<file path="config.mk">
export PLATFORM = ihp-sg13g2
export DESIGN_NAME = ds18b20_sequencer_flat
export DESIGN_NICKNAME = d
export VERILOG_FILES = /design/src/rtl/ds18b20_pkg.sv /design/src/rtl/ds18b20_sequencer_if.sv /design/src/rtl/cyc_timer.sv /design/src/rtl/ds18b20_sequencer.sv /design/src/flat_wrapper.sv
export SDC_FILE = /design/constraint.sdc
export NUM_CORES = 1
export LEC_CHECK = 0
export BUFFER_PORTS_ARGS = -buffer_cell sg13g2_buf_2
export CAP_MARGIN = 20
export CORE_MARGIN = 24
export CORE_UTILIZATION = 29
export DETAILED_ROUTE_END_ITERATION = 6
export GPL_TIMING_DRIVEN = 1
export HOLD_SLACK_MARGIN = 0.1
export PLACE_DENSITY = 0.53
export SYNTH_ARGS = -nofsm -noshare
export SYNTH_HDL_FRONTEND = slang
export SYNTH_SLANG_ARGS = --single-unit
</file>
<file path="constraint.sdc">
create_clock -name i_clk -period 2.6 [get_ports i_clk]
set_clock_uncertainty 0.1 [all_clocks]
set_input_delay 0 -clock i_clk [delete_from_list [all_inputs] [get_ports i_clk]]
set_output_delay 0 -clock i_clk [all_outputs]
set_load 0.03 [all_outputs]
</file>
<file path="src/rtl/ds18b20_pkg.sv">
// Shared definitions for the DS18B20 command block and its measurement sequencer:
// command codes, sequencer states, measurement steps and error codes.
package ds18b20_pkg;

    localparam logic [5:0] CMD_RESET_DETECT = 6'd1;
    localparam logic [5:0] CMD_CONVERT_T    = 6'd3;
    localparam logic [5:0] CMD_READ_SCRATCH = 6'd4;
    localparam logic [5:0] CMD_OUTPUT_TEMP  = 6'd5;
    localparam logic [5:0] CMD_POLL_WAIT    = 6'd6;

    localparam logic [2:0] ST_IDLE     = 3'd0;
    localparam logic [2:0] ST_ISSUE    = 3'd1;
    localparam logic [2:0] ST_WAIT_IRQ = 3'd2;
    localparam logic [2:0] ST_DONE     = 3'd3;
    localparam logic [2:0] ST_ERROR    = 3'd4;

    typedef enum logic [2:0] {
        STEP_RESET1  = 3'd0,
        STEP_CONVERT = 3'd1,
        STEP_POLL    = 3'd2,
        STEP_RESET2  = 3'd3,
        STEP_READ    = 3'd4,
        STEP_OUTPUT  = 3'd5
    } step_e;

    localparam logic [1:0] ERR_NONE      = 2'd0;
    localparam logic [1:0] ERR_NO_DEVICE = 2'd1;
    localparam logic [1:0] ERR_TIMEOUT   = 2'd2;

    function automatic logic [5:0] step_cmd(input step_e s);
        case (s)
            STEP_RESET1:  return CMD_RESET_DETECT;
            STEP_CONVERT: return CMD_CONVERT_T;
            STEP_POLL:    return CMD_POLL_WAIT;
            STEP_RESET2:  return CMD_RESET_DETECT;
            STEP_READ:    return CMD_READ_SCRATCH;
            STEP_OUTPUT:  return CMD_OUTPUT_TEMP;
            default:      return CMD_RESET_DETECT;
        endcase
    endfunction

    function automatic logic is_reset_step(input step_e s);
        return (s == STEP_RESET1) || (s == STEP_RESET2);
    endfunction

endpackage

</file>
<file path="src/rtl/ds18b20_sequencer_if.sv">
// Command/completion bus between the measurement sequencer (master) and the
// DS18B20 command block (slave).
interface ds18b20_sequencer_if;
    logic [5:0]  cmd;
    logic        cmd_en;
    logic        busy;
    logic        irq;
    logic        detect;
    logic [15:0] data;

    modport master (output cmd, cmd_en, input busy, irq, detect, data);
    modport slave  (input cmd, cmd_en, output busy, irq, detect, data);
endinterface

</file>
<file path="src/rtl/cyc_timer.sv">
// Cycle counter with clear, load and count-enable (clear wins over load over
// count) and a flag that is high while the count equals TC_VAL.
module cyc_timer #(
    parameter int             W      = 8,
    parameter logic [W-1:0]   TC_VAL = '1
) (
    input  logic         clk,
    input  logic         rst_n,
    input  logic         clr,
    input  logic         load,
    input  logic [W-1:0] load_val,
    input  logic         en,
    output logic         tc
);
    logic [W-1:0] count_q, count_d;

    always_comb begin
        count_d = count_q;
        if (clr) begin
            count_d = '0;
        end else if (load) begin
            count_d = load_val;
        end else if (en) begin
            count_d = count_q + 1'b1;
        end
    end

    always_ff @(posedge clk or negedge rst_n) begin
        if (!rst_n) begin
            count_q <= '0;
        end else begin
            count_q <= count_d;
        end
    end

    assign tc = (count_q == TC_VAL);
endmodule

</file>
<file path="src/rtl/ds18b20_sequencer.sv">
// Runs one DS18B20 temperature measurement (reset, convert, poll, reset, read,
// output) on a manual start or a periodic timer, and latches the result.
module ds18b20_sequencer
    import ds18b20_pkg::*;
#(
    parameter int P_PERIOD_CYC  = 12_000_000,
    parameter int P_TIMEOUT_CYC = 12_000_000
) (
    input  logic                 i_clk,
    input  logic                 i_rst_n,
    input  logic                 i_start,
    input  logic                 i_auto,
    ds18b20_sequencer_if.master  bus,
    output logic [15:0]          o_temp_raw,
    output logic [7:0]           o_temp_int,
    output logic [3:0]           o_temp_frac,
    output logic                 o_valid,
    output logic                 o_present,
    output logic                 o_error,
    output logic [1:0]           o_err_code,
    output logic                 o_busy
);
    localparam int PER_W = (P_PERIOD_CYC  > 1) ? $clog2(P_PERIOD_CYC)  : 1;
    localparam int TO_W  = (P_TIMEOUT_CYC > 1) ? $clog2(P_TIMEOUT_CYC) : 1;

    logic [2:0]  state_q, state_d;
    step_e       step_q, step_d;
    logic [5:0]  cmd_q, cmd_d;
    logic        cmd_en_q, cmd_en_d;
    logic [15:0] temp_raw_q, temp_raw_d;
    logic        present_q, present_d;
    logic [1:0]  err_code_q, err_code_d;
    logic        busy_q, busy_d;
    logic        per_tc, to_tc, start_evt;

    // A manual start and a timer expiry in the same cycle collapse into one start.
    assign start_evt = (state_q == ST_IDLE) && (i_start || (i_auto && per_tc));

    cyc_timer #(.W(PER_W), .TC_VAL(PER_W'(P_PERIOD_CYC - 1))) u_period (
        .clk      (i_clk),
        .rst_n    (i_rst_n),
        .clr      (!i_auto || start_evt || (state_q == ST_DONE) || (state_q == ST_ERROR)),
        .load     (1'b0),
        .load_val ('0),
        .en       (i_auto && (state_q == ST_IDLE)),
        .tc       (per_tc)
    );

    cyc_timer #(.W(TO_W), .TC_VAL(TO_W'(P_TIMEOUT_CYC - 1))) u_timeout (
        .clk      (i_clk),
        .rst_n    (i_rst_n),
        .clr      (state_q == ST_ISSUE),
        .load     (1'b0),
        .load_val ('0),
        .en       (state_q == ST_WAIT_IRQ),
        .tc       (to_tc)
    );

    always_comb begin
        state_d    = state_q;
        step_d     = step_q;
        cmd_d      = cmd_q;
        cmd_en_d   = 1'b0;
        temp_raw_d = temp_raw_q;
        present_d  = present_q;
        err_code_d = err_code_q;
        busy_d     = busy_q;
        case (state_q)
            ST_IDLE: begin
                if (start_evt) begin
                    step_d     = STEP_RESET1;
                    err_code_d = ERR_NONE;
                    busy_d     = 1'b1;
                    state_d    = ST_ISSUE;
                end
            end
            ST_ISSUE: begin
                // Holding here lets a block left mid-command by our own reset finish first.
                if (!bus.busy) begin
                    cmd_d    = step_cmd(step_q);
                    cmd_en_d = 1'b1;
                    state_d  = ST_WAIT_IRQ;
                end
            end
            ST_WAIT_IRQ: begin
                if (bus.irq) begin
                    if (is_reset_step(step_q)) begin
                        present_d = bus.detect;
                        if (!bus.detect) begin
                            err_code_d = ERR_NO_DEVICE;
                            state_d    = ST_ERROR;
                        end else begin
                            step_d  = step_e'(step_q + 3'd1);
                            state_d = ST_ISSUE;
                        end
                    end else if (step_q == STEP_OUTPUT) begin
                        temp_raw_d = bus.data;
                        state_d    = ST_DONE;
                    end else begin
                        step_d  = step_e'(step_q + 3'd1);
                        state_d = ST_ISSUE;
                    end
                end else if (to_tc) begin
                    err_code_d = ERR_TIMEOUT;
                    state_d    = ST_ERROR;
                end
            end
            ST_DONE, ST_ERROR: begin
                busy_d  = 1'b0;
                state_d = ST_IDLE;
            end
            default: state_d = ST_IDLE;
        endcase
    end

    always_ff @(posedge i_clk or negedge i_rst_n) begin
        if (!i_rst_n) begin
            state_q    <= ST_IDLE;
            step_q     <= STEP_RESET1;
            cmd_q      <= '0;
            cmd_en_q   <= 1'b0;
            temp_raw_q <= '0;
            present_q  <= 1'b0;
            err_code_q <= ERR_NONE;
            busy_q     <= 1'b0;
        end else begin
            state_q    <= state_d;
            step_q     <= step_d;
            cmd_q      <= cmd_d;
            cmd_en_q   <= cmd_en_d;
            temp_raw_q <= temp_raw_d;
            present_q  <= present_d;
            err_code_q <= err_code_d;
            busy_q     <= busy_d;
        end
    end

    assign bus.cmd     = cmd_q;
    assign bus.cmd_en  = cmd_en_q;
    assign o_temp_raw  = temp_raw_q;
    assign o_temp_int  = temp_raw_q[11:4];
    assign o_temp_frac = temp_raw_q[3:0];
    assign o_valid     = (state_q == ST_DONE);
    assign o_error     = (state_q == ST_ERROR);
    assign o_present   = present_q;
    assign o_err_code  = err_code_q;
    assign o_busy      = busy_q;
endmodule

</file>
<file path="src/flat_wrapper.sv">
// flat-port wrapper written by rule: the top's interface ports become plain ports
module ds18b20_sequencer_flat import ds18b20_pkg::*;
#(
    parameter int P_PERIOD_CYC  = 12_000_000,
    parameter int P_TIMEOUT_CYC = 12_000_000
)
  (i_clk, i_rst_n, i_start, i_auto, o_temp_raw, o_temp_int, o_temp_frac, o_valid, o_present, o_error, o_err_code, o_busy, bus_cmd, bus_cmd_en, bus_busy, bus_irq, bus_detect, bus_data);
  ds18b20_sequencer_if bus_i ();
  input  logic i_clk;
  input  logic i_rst_n;
  input  logic i_start;
  input  logic i_auto;
  output logic [15:0] o_temp_raw;
  output logic [7:0] o_temp_int;
  output logic [3:0] o_temp_frac;
  output logic o_valid;
  output logic o_present;
  output logic o_error;
  output logic [1:0] o_err_code;
  output logic o_busy;
  output wire logic [$bits(bus_i.cmd)-1:0] bus_cmd;
  output wire logic [$bits(bus_i.cmd_en)-1:0] bus_cmd_en;
  input wire logic [$bits(bus_i.busy)-1:0] bus_busy;
  input wire logic [$bits(bus_i.irq)-1:0] bus_irq;
  input wire logic [$bits(bus_i.detect)-1:0] bus_detect;
  input wire logic [$bits(bus_i.data)-1:0] bus_data;
  assign bus_cmd = bus_i.cmd;
  assign bus_cmd_en = bus_i.cmd_en;
  assign bus_i.busy = bus_busy;
  assign bus_i.irq = bus_irq;
  assign bus_i.detect = bus_detect;
  assign bus_i.data = bus_data;
  ds18b20_sequencer #(.P_PERIOD_CYC(P_PERIOD_CYC), .P_TIMEOUT_CYC(P_TIMEOUT_CYC)) u_core (.i_clk(i_clk), .i_rst_n(i_rst_n), .i_start(i_start), .i_auto(i_auto), .bus(bus_i), .o_temp_raw(o_temp_raw), .o_temp_int(o_temp_int), .o_temp_frac(o_temp_frac), .o_valid(o_valid), .o_present(o_present), .o_error(o_error), .o_err_code(o_err_code), .o_busy(o_busy));
endmodule
</file>
==> results of run 1 <==
where the power goes:
group	internal (mW)	switching, mW
clock	0.921	0.388
sequential	1.78	0.0626
combinational	0.218	0.357
metrics by stage:
stage / hold slack [ps] / cell area, um^2
after floorplan: -2.99 / 7220
after global placement: 88.7 / 7740
after detailed placement: 89.7 / 7740
after CTS: 131 / 8930
after global routing: 114 / 8930
final: 153 / 8930
cells by family after synthesis:
family	share of synthesized area
muxes	0.0529
DFF	0.531
AOI/OAI and AO/OA	0.0980
buffers and inverters	0.0491
and+or+nand+nor	0.232
xor gates and xnor gates	0.0363
other	0.00101
layout make-up:
cell class,count,share of cell area
flip-flops and latches,78,0.428
multi-input cells,296,0.338
repair buffers,114,0.131
clock buffers,17,0.0840
inverters,24,0.0146
tie cells,3,0.00244
clock inverters,2,0.00122
layer usage:
metal   track usage  wire (um)  share of wire  vias up
Metal1            -          -              -     1752
Metal2        0.111       7670           0.56     1481
Metal3       0.0706       5970           0.43       22
Metal4            0         79         0.0058        0
Metal5            0          0              0        -
state kept, by name (all words and copies together), names as in the netlist:
signal,cells
u_core.o_temp_raw,16
u_core.u_timeout.count_q,24
u_core.o_err_code,2
u_core.bus.cmd_en,1
u_core.bus.cmd,3
u_core.o_busy,1
u_core.o_present,1
u_core.u_period.count_q,24
u_core.step_q,3
u_core.state_q,3
tightest hold or removal path, delay by kind of cell:
family	cells	cell delay (ps)
muxes	1	80
buffers and inverters	2	410
timing repair:
action                    4_1_cts  5_1_grt
hold buffers                   26        0
setup buffers                   0        0
hold endpoints to repair       51        0
cell usage in the layout (no fill, tap or decap), drive strengths merged, types with 7 or more instances in the layout:
cell / netlist / layout
xor2: 13 / 13
nand3: 22 / 22
dfrbpq: 78 / 78
and3: 7 / 7
mux2: 21 / 21
nand4: 21 / 21
nor2: 38 / 38
o21ai: 40 / 40
nor3: 23 / 23
buf: 30 / 105
nand2b: 8 / 8
dlygate4sd3: 0 / 26
and2: 8 / 8
nand2: 32 / 32
a21oi: 22 / 22
inv: 24 / 26
worst paths after layout:
kind / from / endpoint / slack (ps) / depth (start not counted)
setup / recovery: u_core.u_timeout.count_q[13]$_DFFE_PN0P_ / u_core.o_err_code[0]$_DFFE_PN0P_ / 720 / 7
hold / removal: bus_data[0] / u_core.o_temp_raw[0]$_DFFE_PN0P_ / 150 / 3
setup reg to reg: u_core.u_timeout.count_q[13]$_DFFE_PN0P_ / u_core.o_err_code[0]$_DFFE_PN0P_ / 720 / 7
hold reg to reg: u_core.u_period.count_q[10]$_DFFE_PN0P_ / u_core.u_period.count_q[10]$_DFFE_PN0P_ / 190 / 1
max in group asynchronous: i_rst_n / u_core.state_q[0]$_DFFE_PN0P_ / 1430 / 5
min in group asynchronous: i_rst_n / u_core.u_period.count_q[2]$_DFFE_PN0P_ / 180 / 2
==> reports/qor.yml, run 1 <==
setup_path:
  cp_slowest_cell: "dlygate4sd3_1"
  cp_top_family: "simple AND/OR/NAND/NOR gates"
  start_kind: "flip-flop"
  cp_slowest_stage_delay_ps: 380
  cp_cell_sequence: "or4_1, nor4_1, a21oi_1, a22oi_1, nand3_1, a22oi_1, dlygate4sd3_1"
  worst_setup_path_end_kind: "flip-flop"
  worstSetupPathType: "reg2reg"
  cp_common_cell: "a22oi_1"
  cp_max_fo: 5
  crit_buf_inv: 1
  cp_data_required_time_ps: 2680
  worstPathArrival_ps: 1960
grt:
  grt_max_degree: 17
  grtUsageTotal: 0.0443
  overflow: 0
  grt_pass1_wl_um: 21500
  antenna_found_initial: 0
  grt_pass1_vias: 3371
detailed_routing:
  dr.pass1.iters: 4
  routed_wl_um: 13700
  drtIter0Drc: 157
  via_per_inst: 6.10
  wire_per_inst_um: 25.7
  vias: 3255
  ant_nets: 0
  drcViolationCount: 0
cells_and_area:
  syn_to_final_growth_pct: 23.9
  fin_nets: 557
  drive_gt1_frac: 0.150
  fin_util: 0.366
  seq_area_um2: 3820
  n_antenna_cell: 0
  fin_cells: 534
  fillCellCount: 1538
  multiInputGateArea_um2: 3020
floorplan:
  design.core.area_um2: 24400
  dieArea_um2: 42300
  num_io_pins: 64
  die_h_um: 206
  n_tap_cell: 0
  floorplan.initialDensity: 0.295
  die_w_um: 206
  num_rows: 41
clock_network:
  cts_sinks: 78
  cts.path.max_buffers: 2
  cts-resized-gates: 0
  worstSkewPairLatency_ps: 300
  path_clk_slew_ps: 30
  cts_tree: "built"
  cts_root_buffer: "buf_8"
  h-tree-depth: 4
  numCtsBuffers: 17
sta:
  worst_pin_slew_ps: 494
  drv_fanout: 1
  tns_ps: 0
  fin_crit_sh: 0.723
  slew_viol_final: 0
  rsz0062_at_grt: "no"
  setup_viol: 0
  slew_headroom: 0.803
  fin_ws_ps: 720
  fin_crit_ps: 1880
  hold_viol: 0
  max_freq_ghz: 0.532
worst_hold_path:
  hold_class: "in2reg"
synth:
  yosysMostFrequentCell: "dfrbpq_1"
  ys_types: 31
  netlist_top_cells_count: "dfrbpq_1 (78), o21ai_1 (40), nor2_1 (38)"
  synthTopCellsByArea: "dfrbpq_1 (53%), mux2_1 (5.3%), o21ai_1 (5.0%), nor2_1 (3.8%), nand2_1 (3.2%)"
  ys_seq_area_frac: 0.531
  synth_top_area_share: 0.531
  yosysTopAreaCell: "dfrbpq_1"
  netlist_area_um2: 7200
  ys_ff_latch: 78
  synthFlopType: "dfrbpq_1"
  syn_inst: 429
  avgSynthCellArea_um2: 16.8
  ys_warn_count: 1
place:
  dp_cells: 489
  routabilityCongestion: 0.529
  hpwlAfterDp_um: 10200
  io_buffers: 60
  place_ws_ps: 867
power_and_ir_drop:
  total_power_mw: 3.72
  peakVddDrop_v: 0.00871
  leakage_nw: 1020
  power_density_nw_per_um2: 417
job:
  maxCapViolCount: 0
run_status:
  violations: "max-fanout violations"
  outcome: "complete, but fails checks"
Note: power is estimated with default switching activity, not from simulation.
==> inputs of run 2 (changes only) <==
==> constraint.sdc (replaced) <==
create_clock -name i_clk -period 1.8 [get_ports i_clk]
set_clock_uncertainty 0.1 [all_clocks]
set_input_delay 0 -clock i_clk [delete_from_list [all_inputs] [get_ports i_clk]]
set_output_delay 0 -clock i_clk [all_outputs]
set_load 0.03 [all_outputs]
==> reports/qor.yml, run 2 (synthesis gave the netlist of run 1 again) <==
run_status:
  outcome: "complete, but fails checks"
  violations: "max-fanout violations"
clock_network:
  path_clk_slew_ps: 30
  cts_root_buffer: "buf_8"
  cts-resized-gates: 0
  cts_setup_buffers: 0
  numCtsBuffers: 17
  cts_sinks: 78
  cts_tree: "built"
  cts.path.max_buffers: 2
  worstSkewPairLatency_ps: 300
  h-tree-depth: 4
setup_path:
  cp_common_cell: "nor2_1"
  cp_cell_sequence: "or2_1, nor2_1, nand2_1, nor2_1, buf_1, nand4_1, a22oi_1"
  rrSetupSlack_ps: 190
  start_kind: "flip-flop"
  cp_max_fo: 8
  crit_path_start: "u_core.state_q[2]$_DFFE_PN0P_"
  worst_setup_path_end_kind: "flip-flop"
  worstPathArrival_ps: 1670
  cp_data_required_time_ps: 1860
  reg2reg_from: "u_core.state_q[2]$_DFFE_PN0P_"
  r2r_cells: 7
  cp_slowest_stage_delay_ps: 250
  cp_slowest_cell: "nor2_1"
  worstSetupPathType: "reg2reg"
grt:
  overflow: 0
  grt_max_degree: 17
  antenna_found_initial: 0
  grt_pass1_vias: 3400
  grt_pass1_wl_um: 21800
  grtUsageTotal: 0.0448
sta:
  rsz0062_at_grt: "no"
  hold_viol: 0
  hold_ws_ps: 158
  fin_crit_ps: 1610
  fin_crit_sh: 0.895
  slew_headroom: 0.889
  slew_viol_final: 0
  setup_viol: 0
  tns_ps: 0
  worst_pin_slew_ps: 278
  drv_fanout: 1
  max_freq_ghz: 0.621
floorplan:
  die_w_um: 206
  num_rows: 41
  floorplan.initialDensity: 0.295
  die_h_um: 206
  dieArea_um2: 42300
  design.core.area_um2: 24400
  n_tap_cell: 0
  num_io_pins: 64
detailed_routing:
  wire_per_inst_um: 25.8
  via_per_inst: 6.10
  vias: 3308
  wl_metal2_um: 7760
  drtIter0Drc: 150
  ant_nets: 0
  routed_wl_um: 14000
  dr_wl_metal3_um: 6100
  dr.pass1.iters: 4
  drcViolationCount: 0
  wl_metal4_um: 109
cells_and_area:
  design_area_um2: 8960
  syn_to_final_growth_pct: 24.4
  fin_nets: 565
  fin_cells: 542
  n_antenna_cell: 0
  layout_commonest_cell: "dfrbpq_1"
  layout_common_cells: "dfrbpq_1 (78), buf_2 (62), o21ai_1 (40), nor2_1 (38), buf_1 (37)"
  drive_gt1_frac: 0.151
power_and_ir_drop:
  switching_power_mw: 1.18
  cellInternalPower_mw: 4.22
  seq_power_share: 0.494
  p_clk_frac: 0.352
  total_power_mw: 5.39
  combPwrFrac: 0.154
  leakage_nw: 1020
  swShare: 0.218
  power_density_nw_per_um2: 602
  peakVddDrop_v: 0.0169
worst_hold_path:
  worstHoldStart: "bus_data[13]"
  hold_class: "in2reg"
  whs_path_depth: 3
place:
  hpwlAfterDp_um: 10600
  io_buffers: 60
  routabilityCongestion: 0.540
  post_dp_cell_area_um2: 7820
  dp_cells: 500
job:
  maxCapViolCount: 0
## run 2: cell types whose count changed in the layout (fill, tap and decap cells not counted)
| cell | previous run | this run |
|---|---|---|
| buf_1 | 28 | 37 |
| dlygate4sd3_1 | 26 | 23 |
| buf_2 | 60 | 62 |
## run 2: layout make-up
type | instances | area, um^2
clock buffer | 17 | 749
timing repair buffer | 122 | 1210
tie | 3 | 21.8
multi-input combinational | 296 | 3020
clock inverter | 2 | 10.9
inverter | 24 | 131
sequential | 78 | 3820
fill | 1522 | 15400
## run 2: critical path, delay by kind of cell, from the launching register on
family,cells,cell delay (ps)
flops,1,230
compound gates,1,100
buf+inv,1,230
simple gates,5,820
## run 2: metal layers
| layer | vias to the layer above | track usage | part of all wire |
|---|---|---|---|
| Metal1 | 1770 | - | - |
| Metal2 | 1502 | 0.111 | 0.56 |
| Metal3 | 36 | 0.0724 | 0.44 |
| Metal4 | 0 | 0 | 0.0078 |
| Metal5 | - | 0 | 0 |
## run 2: power by group through the flow
stage               logic [mW]  clock network [mW]  registers (mW)
detailed placement       0.792                   0            2.69
global placement         0.795                   0            2.68
CTS                      0.843                1.94            2.66
floorplan                0.460                   0            2.72
finish                   0.831                1.90            2.66
global route             0.922                2.01            2.68
## run 2: final timing paths
path | endpoint
worst max register to register | u_core.u_period.count_q[12]$_DFFE_PN0P_
min in group asynchronous | u_core.u_period.count_q[0]$_DFFE_PN0P_
max in group asynchronous | u_core.u_timeout.count_q[0]$_DFFE_PN0P_
worst min-delay path | u_core.o_temp_raw[13]$_DFFE_PN0P_
worst min register to register | u_core.u_period.count_q[10]$_DFFE_PN0P_
worst max-delay path | u_core.u_period.count_q[12]$_DFFE_PN0P_
## run 2: what timing repair did
action,in CTS,in global routing
hold endpoints to repair,55,0
hold buffers,23,0
endpoints found under the setup margin,0,0
## run 2: per-stage QoR
stage | setup slack [ps] | util
2_1_floorplan | 292 | -
3_3_place_gp | 235 | 0.321
3_5_place_dp | 170 | 0.321
4_1_cts | 179 | 0.367
5_1_grt | 8.21 | 0.367
6_report | 188 | 0.367
==> inputs of run 3 (changes only) <==
--- a/config.mk
+++ b/config.mk
@@ -12,7 +12,7 @@
 export DETAILED_ROUTE_END_ITERATION = 6
 export GPL_TIMING_DRIVEN = 1
 export HOLD_SLACK_MARGIN = 0.1
-export PLACE_DENSITY = 0.53
+export PLACE_DENSITY_LB_ADDON = 0.3
 export SYNTH_ARGS = -nofsm -noshare
 export SYNTH_HDL_FRONTEND = slang
 export SYNTH_SLANG_ARGS = --single-unit
==> constraint.sdc (replaced) <==
create_clock -name i_clk -period 1.8 [get_ports i_clk]
set_clock_uncertainty 0.1 [all_clocks]
set_input_delay 0.36 -clock i_clk [delete_from_list [all_inputs] [get_ports i_clk]]
set_output_delay 0.36 -clock i_clk [all_outputs]
set_load 0.03 [all_outputs]
==> reports/qor.yml, run 3 (synthesis gave the netlist of run 1 again) <==
detailed_routing:
  drtIter0Drc: 142
  ant_nets: 0
  via_per_inst: 6.24
  drcViolationCount: 0
  dr_wl_metal3_um: 6130
  wl_metal2_um: 7590
  vias: 3257
  routed_wl_um: 13800
  wl_metal4_um: 65
  dr.pass1.iters: 4
  wire_per_inst_um: 26.4
sta:
  setup_viol: 0
  fin_crit_sh: 0.879
  slew_viol_final: 0
  max_freq_ghz: 0.632
  tns_ps: 0
  drv_fanout: 1
  slew_headroom: 0.863
  fin_crit_ps: 1580
  hold_viol: 0
  rsz0062_at_grt: "no"
  worst_pin_slew_ps: 344
setup_path:
  worst_setup_path_end_kind: "flip-flop"
  cp_slowest_cell: "and4_1"
  cp_max_fo: 8
  rrSetupSlack_ps: 220
  cp_cell_sequence: "and4_1, and2_1, and3_1, nor2_1, buf_1, buf_2, a21oi_1, o21ai_1"
  worstSetupPathType: "reg2reg"
  cp_data_required_time_ps: 1870
  cp_slowest_stage_delay_ps: 260
  worstPathArrival_ps: 1650
  start_kind: "flip-flop"
floorplan:
  die_h_um: 206
  num_io_pins: 64
  num_rows: 41
  design.core.area_um2: 24400
  dieArea_um2: 42300
  die_w_um: 206
  floorplan.initialDensity: 0.295
  n_tap_cell: 0
clock_network:
  cts_tree: "built"
  h-tree-depth: 4
  cts_setup_buffers: 0
  cts.path.max_buffers: 2
  cts_root_buffer: "buf_8"
  cts_hold_buf: 0
  worstSkewPairLatency_ps: 300
  cts_sinks: 78
  numCtsBuffers: 17
  cts-resized-gates: 0
  path_clk_slew_ps: 30
run_status:
  outcome: "complete, but fails checks"
  violations: "max-fanout violations"
cells_and_area:
  multiInputGateArea_um2: 3020
  layout_common_cells: "dfrbpq_1 (78), buf_2 (66), o21ai_1 (40), nor2_1 (38), buf_1 (36)"
  drive_gt1_frac: 0.165
  design_area_um2: 8610
  fillCellCount: 1571
  layout_commonest_cell: "dfrbpq_1"
  n_antenna_cell: 0
  syn_to_final_growth_pct: 19.6
  seq_area_um2: 3820
  fin_nets: 545
power_and_ir_drop:
  total_power_mw: 5.35
  power_density_nw_per_um2: 622
  peakVddDrop_v: 0.0101
  leakage_nw: 1030
place:
  io_buffers: 60
  routabilityCongestion: 0.520
  post_dp_cell_area_um2: 7850
  hpwlAfterDp_um: 10800
worst_hold_path:
  hold_class: "in2reg"
grt:
  grt_pass1_wl_um: 21900
  antenna_found_initial: 0
  overflow: 0
  grt_pass1_vias: 3436
  grtUsageTotal: 0.0448
  grt_max_degree: 17
job:
  maxCapViolCount: 0
==> run 3: cell count changes in the layout (fill, tap and decap cells not counted) <==
| cell | change |
|---|---|
| buf_1 | -1 |
| buf_2 | +4 |
| dlygate4sd3_1 | -23 |
==> run 3: worst paths after layout <==
check                                                  startpoint                                       to  depth (start not counted)
min in group asynchronous                                 i_rst_n  u_core.u_period.count_q[20]$_DFFE_PN0P_                          1
min                                                   bus_data[6]         u_core.o_temp_raw[6]$_DFFE_PN0P_                          2
max reg2reg                u_core.u_period.count_q[1]$_DFFE_PN0P_  u_core.u_period.count_q[21]$_DFFE_PN0P_                          8
max in group asynchronous                                 i_rst_n        u_core.o_temp_raw[11]$_DFFE_PN0P_                          3
max                        u_core.u_period.count_q[1]$_DFFE_PN0P_  u_core.u_period.count_q[21]$_DFFE_PN0P_                          8
min reg2reg                      u_core.o_err_code[0]$_DFFE_PN0P_         u_core.o_err_code[0]$_DFFE_PN0P_                          2
==> run 3: worst max-delay path, delay by kind of cell (launching register included) <==
family	cells	cell delay, ps
AND/OR/NAND/NOR	4	740
flip-flops	1	230
buffers and inverters	2	230
AO/OA/AOI/OAI	2	170
==> run 3: metrics by stage <==
stage,util,hold WS [ps],instances,setup WS [ps]
2_1_floorplan,-,178,431,292
3_3_place_gp,0.322,197,503,249
3_5_place_dp,0.322,201,503,204
4_1_cts,0.353,134,522,221
5_1_grt,0.353,112,522,66.9
6_report,0.353,153,522,218
==> run 3: metal layers <==
layer,vias to the layer above,share of wire,global-route usage
Metal5,-,0,0
Metal4,0,0.0047,0
Metal3,24,0.44,0.0734
Metal2,1498,0.55,0.109
Metal1,1735,-,-
==> run 3: layout make-up <==
class                           count  share of cell area
Clock buffer                       17              0.0870
Clock inverter                      2             0.00126
Inverter                           24              0.0152
Multi-Input combinational cell    296               0.351
Sequential cell                    78               0.444
Tie cell                            3             0.00253
Timing Repair Buffer              102              0.0999
==> run 3: power by group <==
part           total, mW  internal [mW]  switching [mW]
combinational      0.794          0.282           0.512
clock               1.89           1.33           0.561
sequential          2.67           2.57           0.100
total               5.35           4.18            1.17
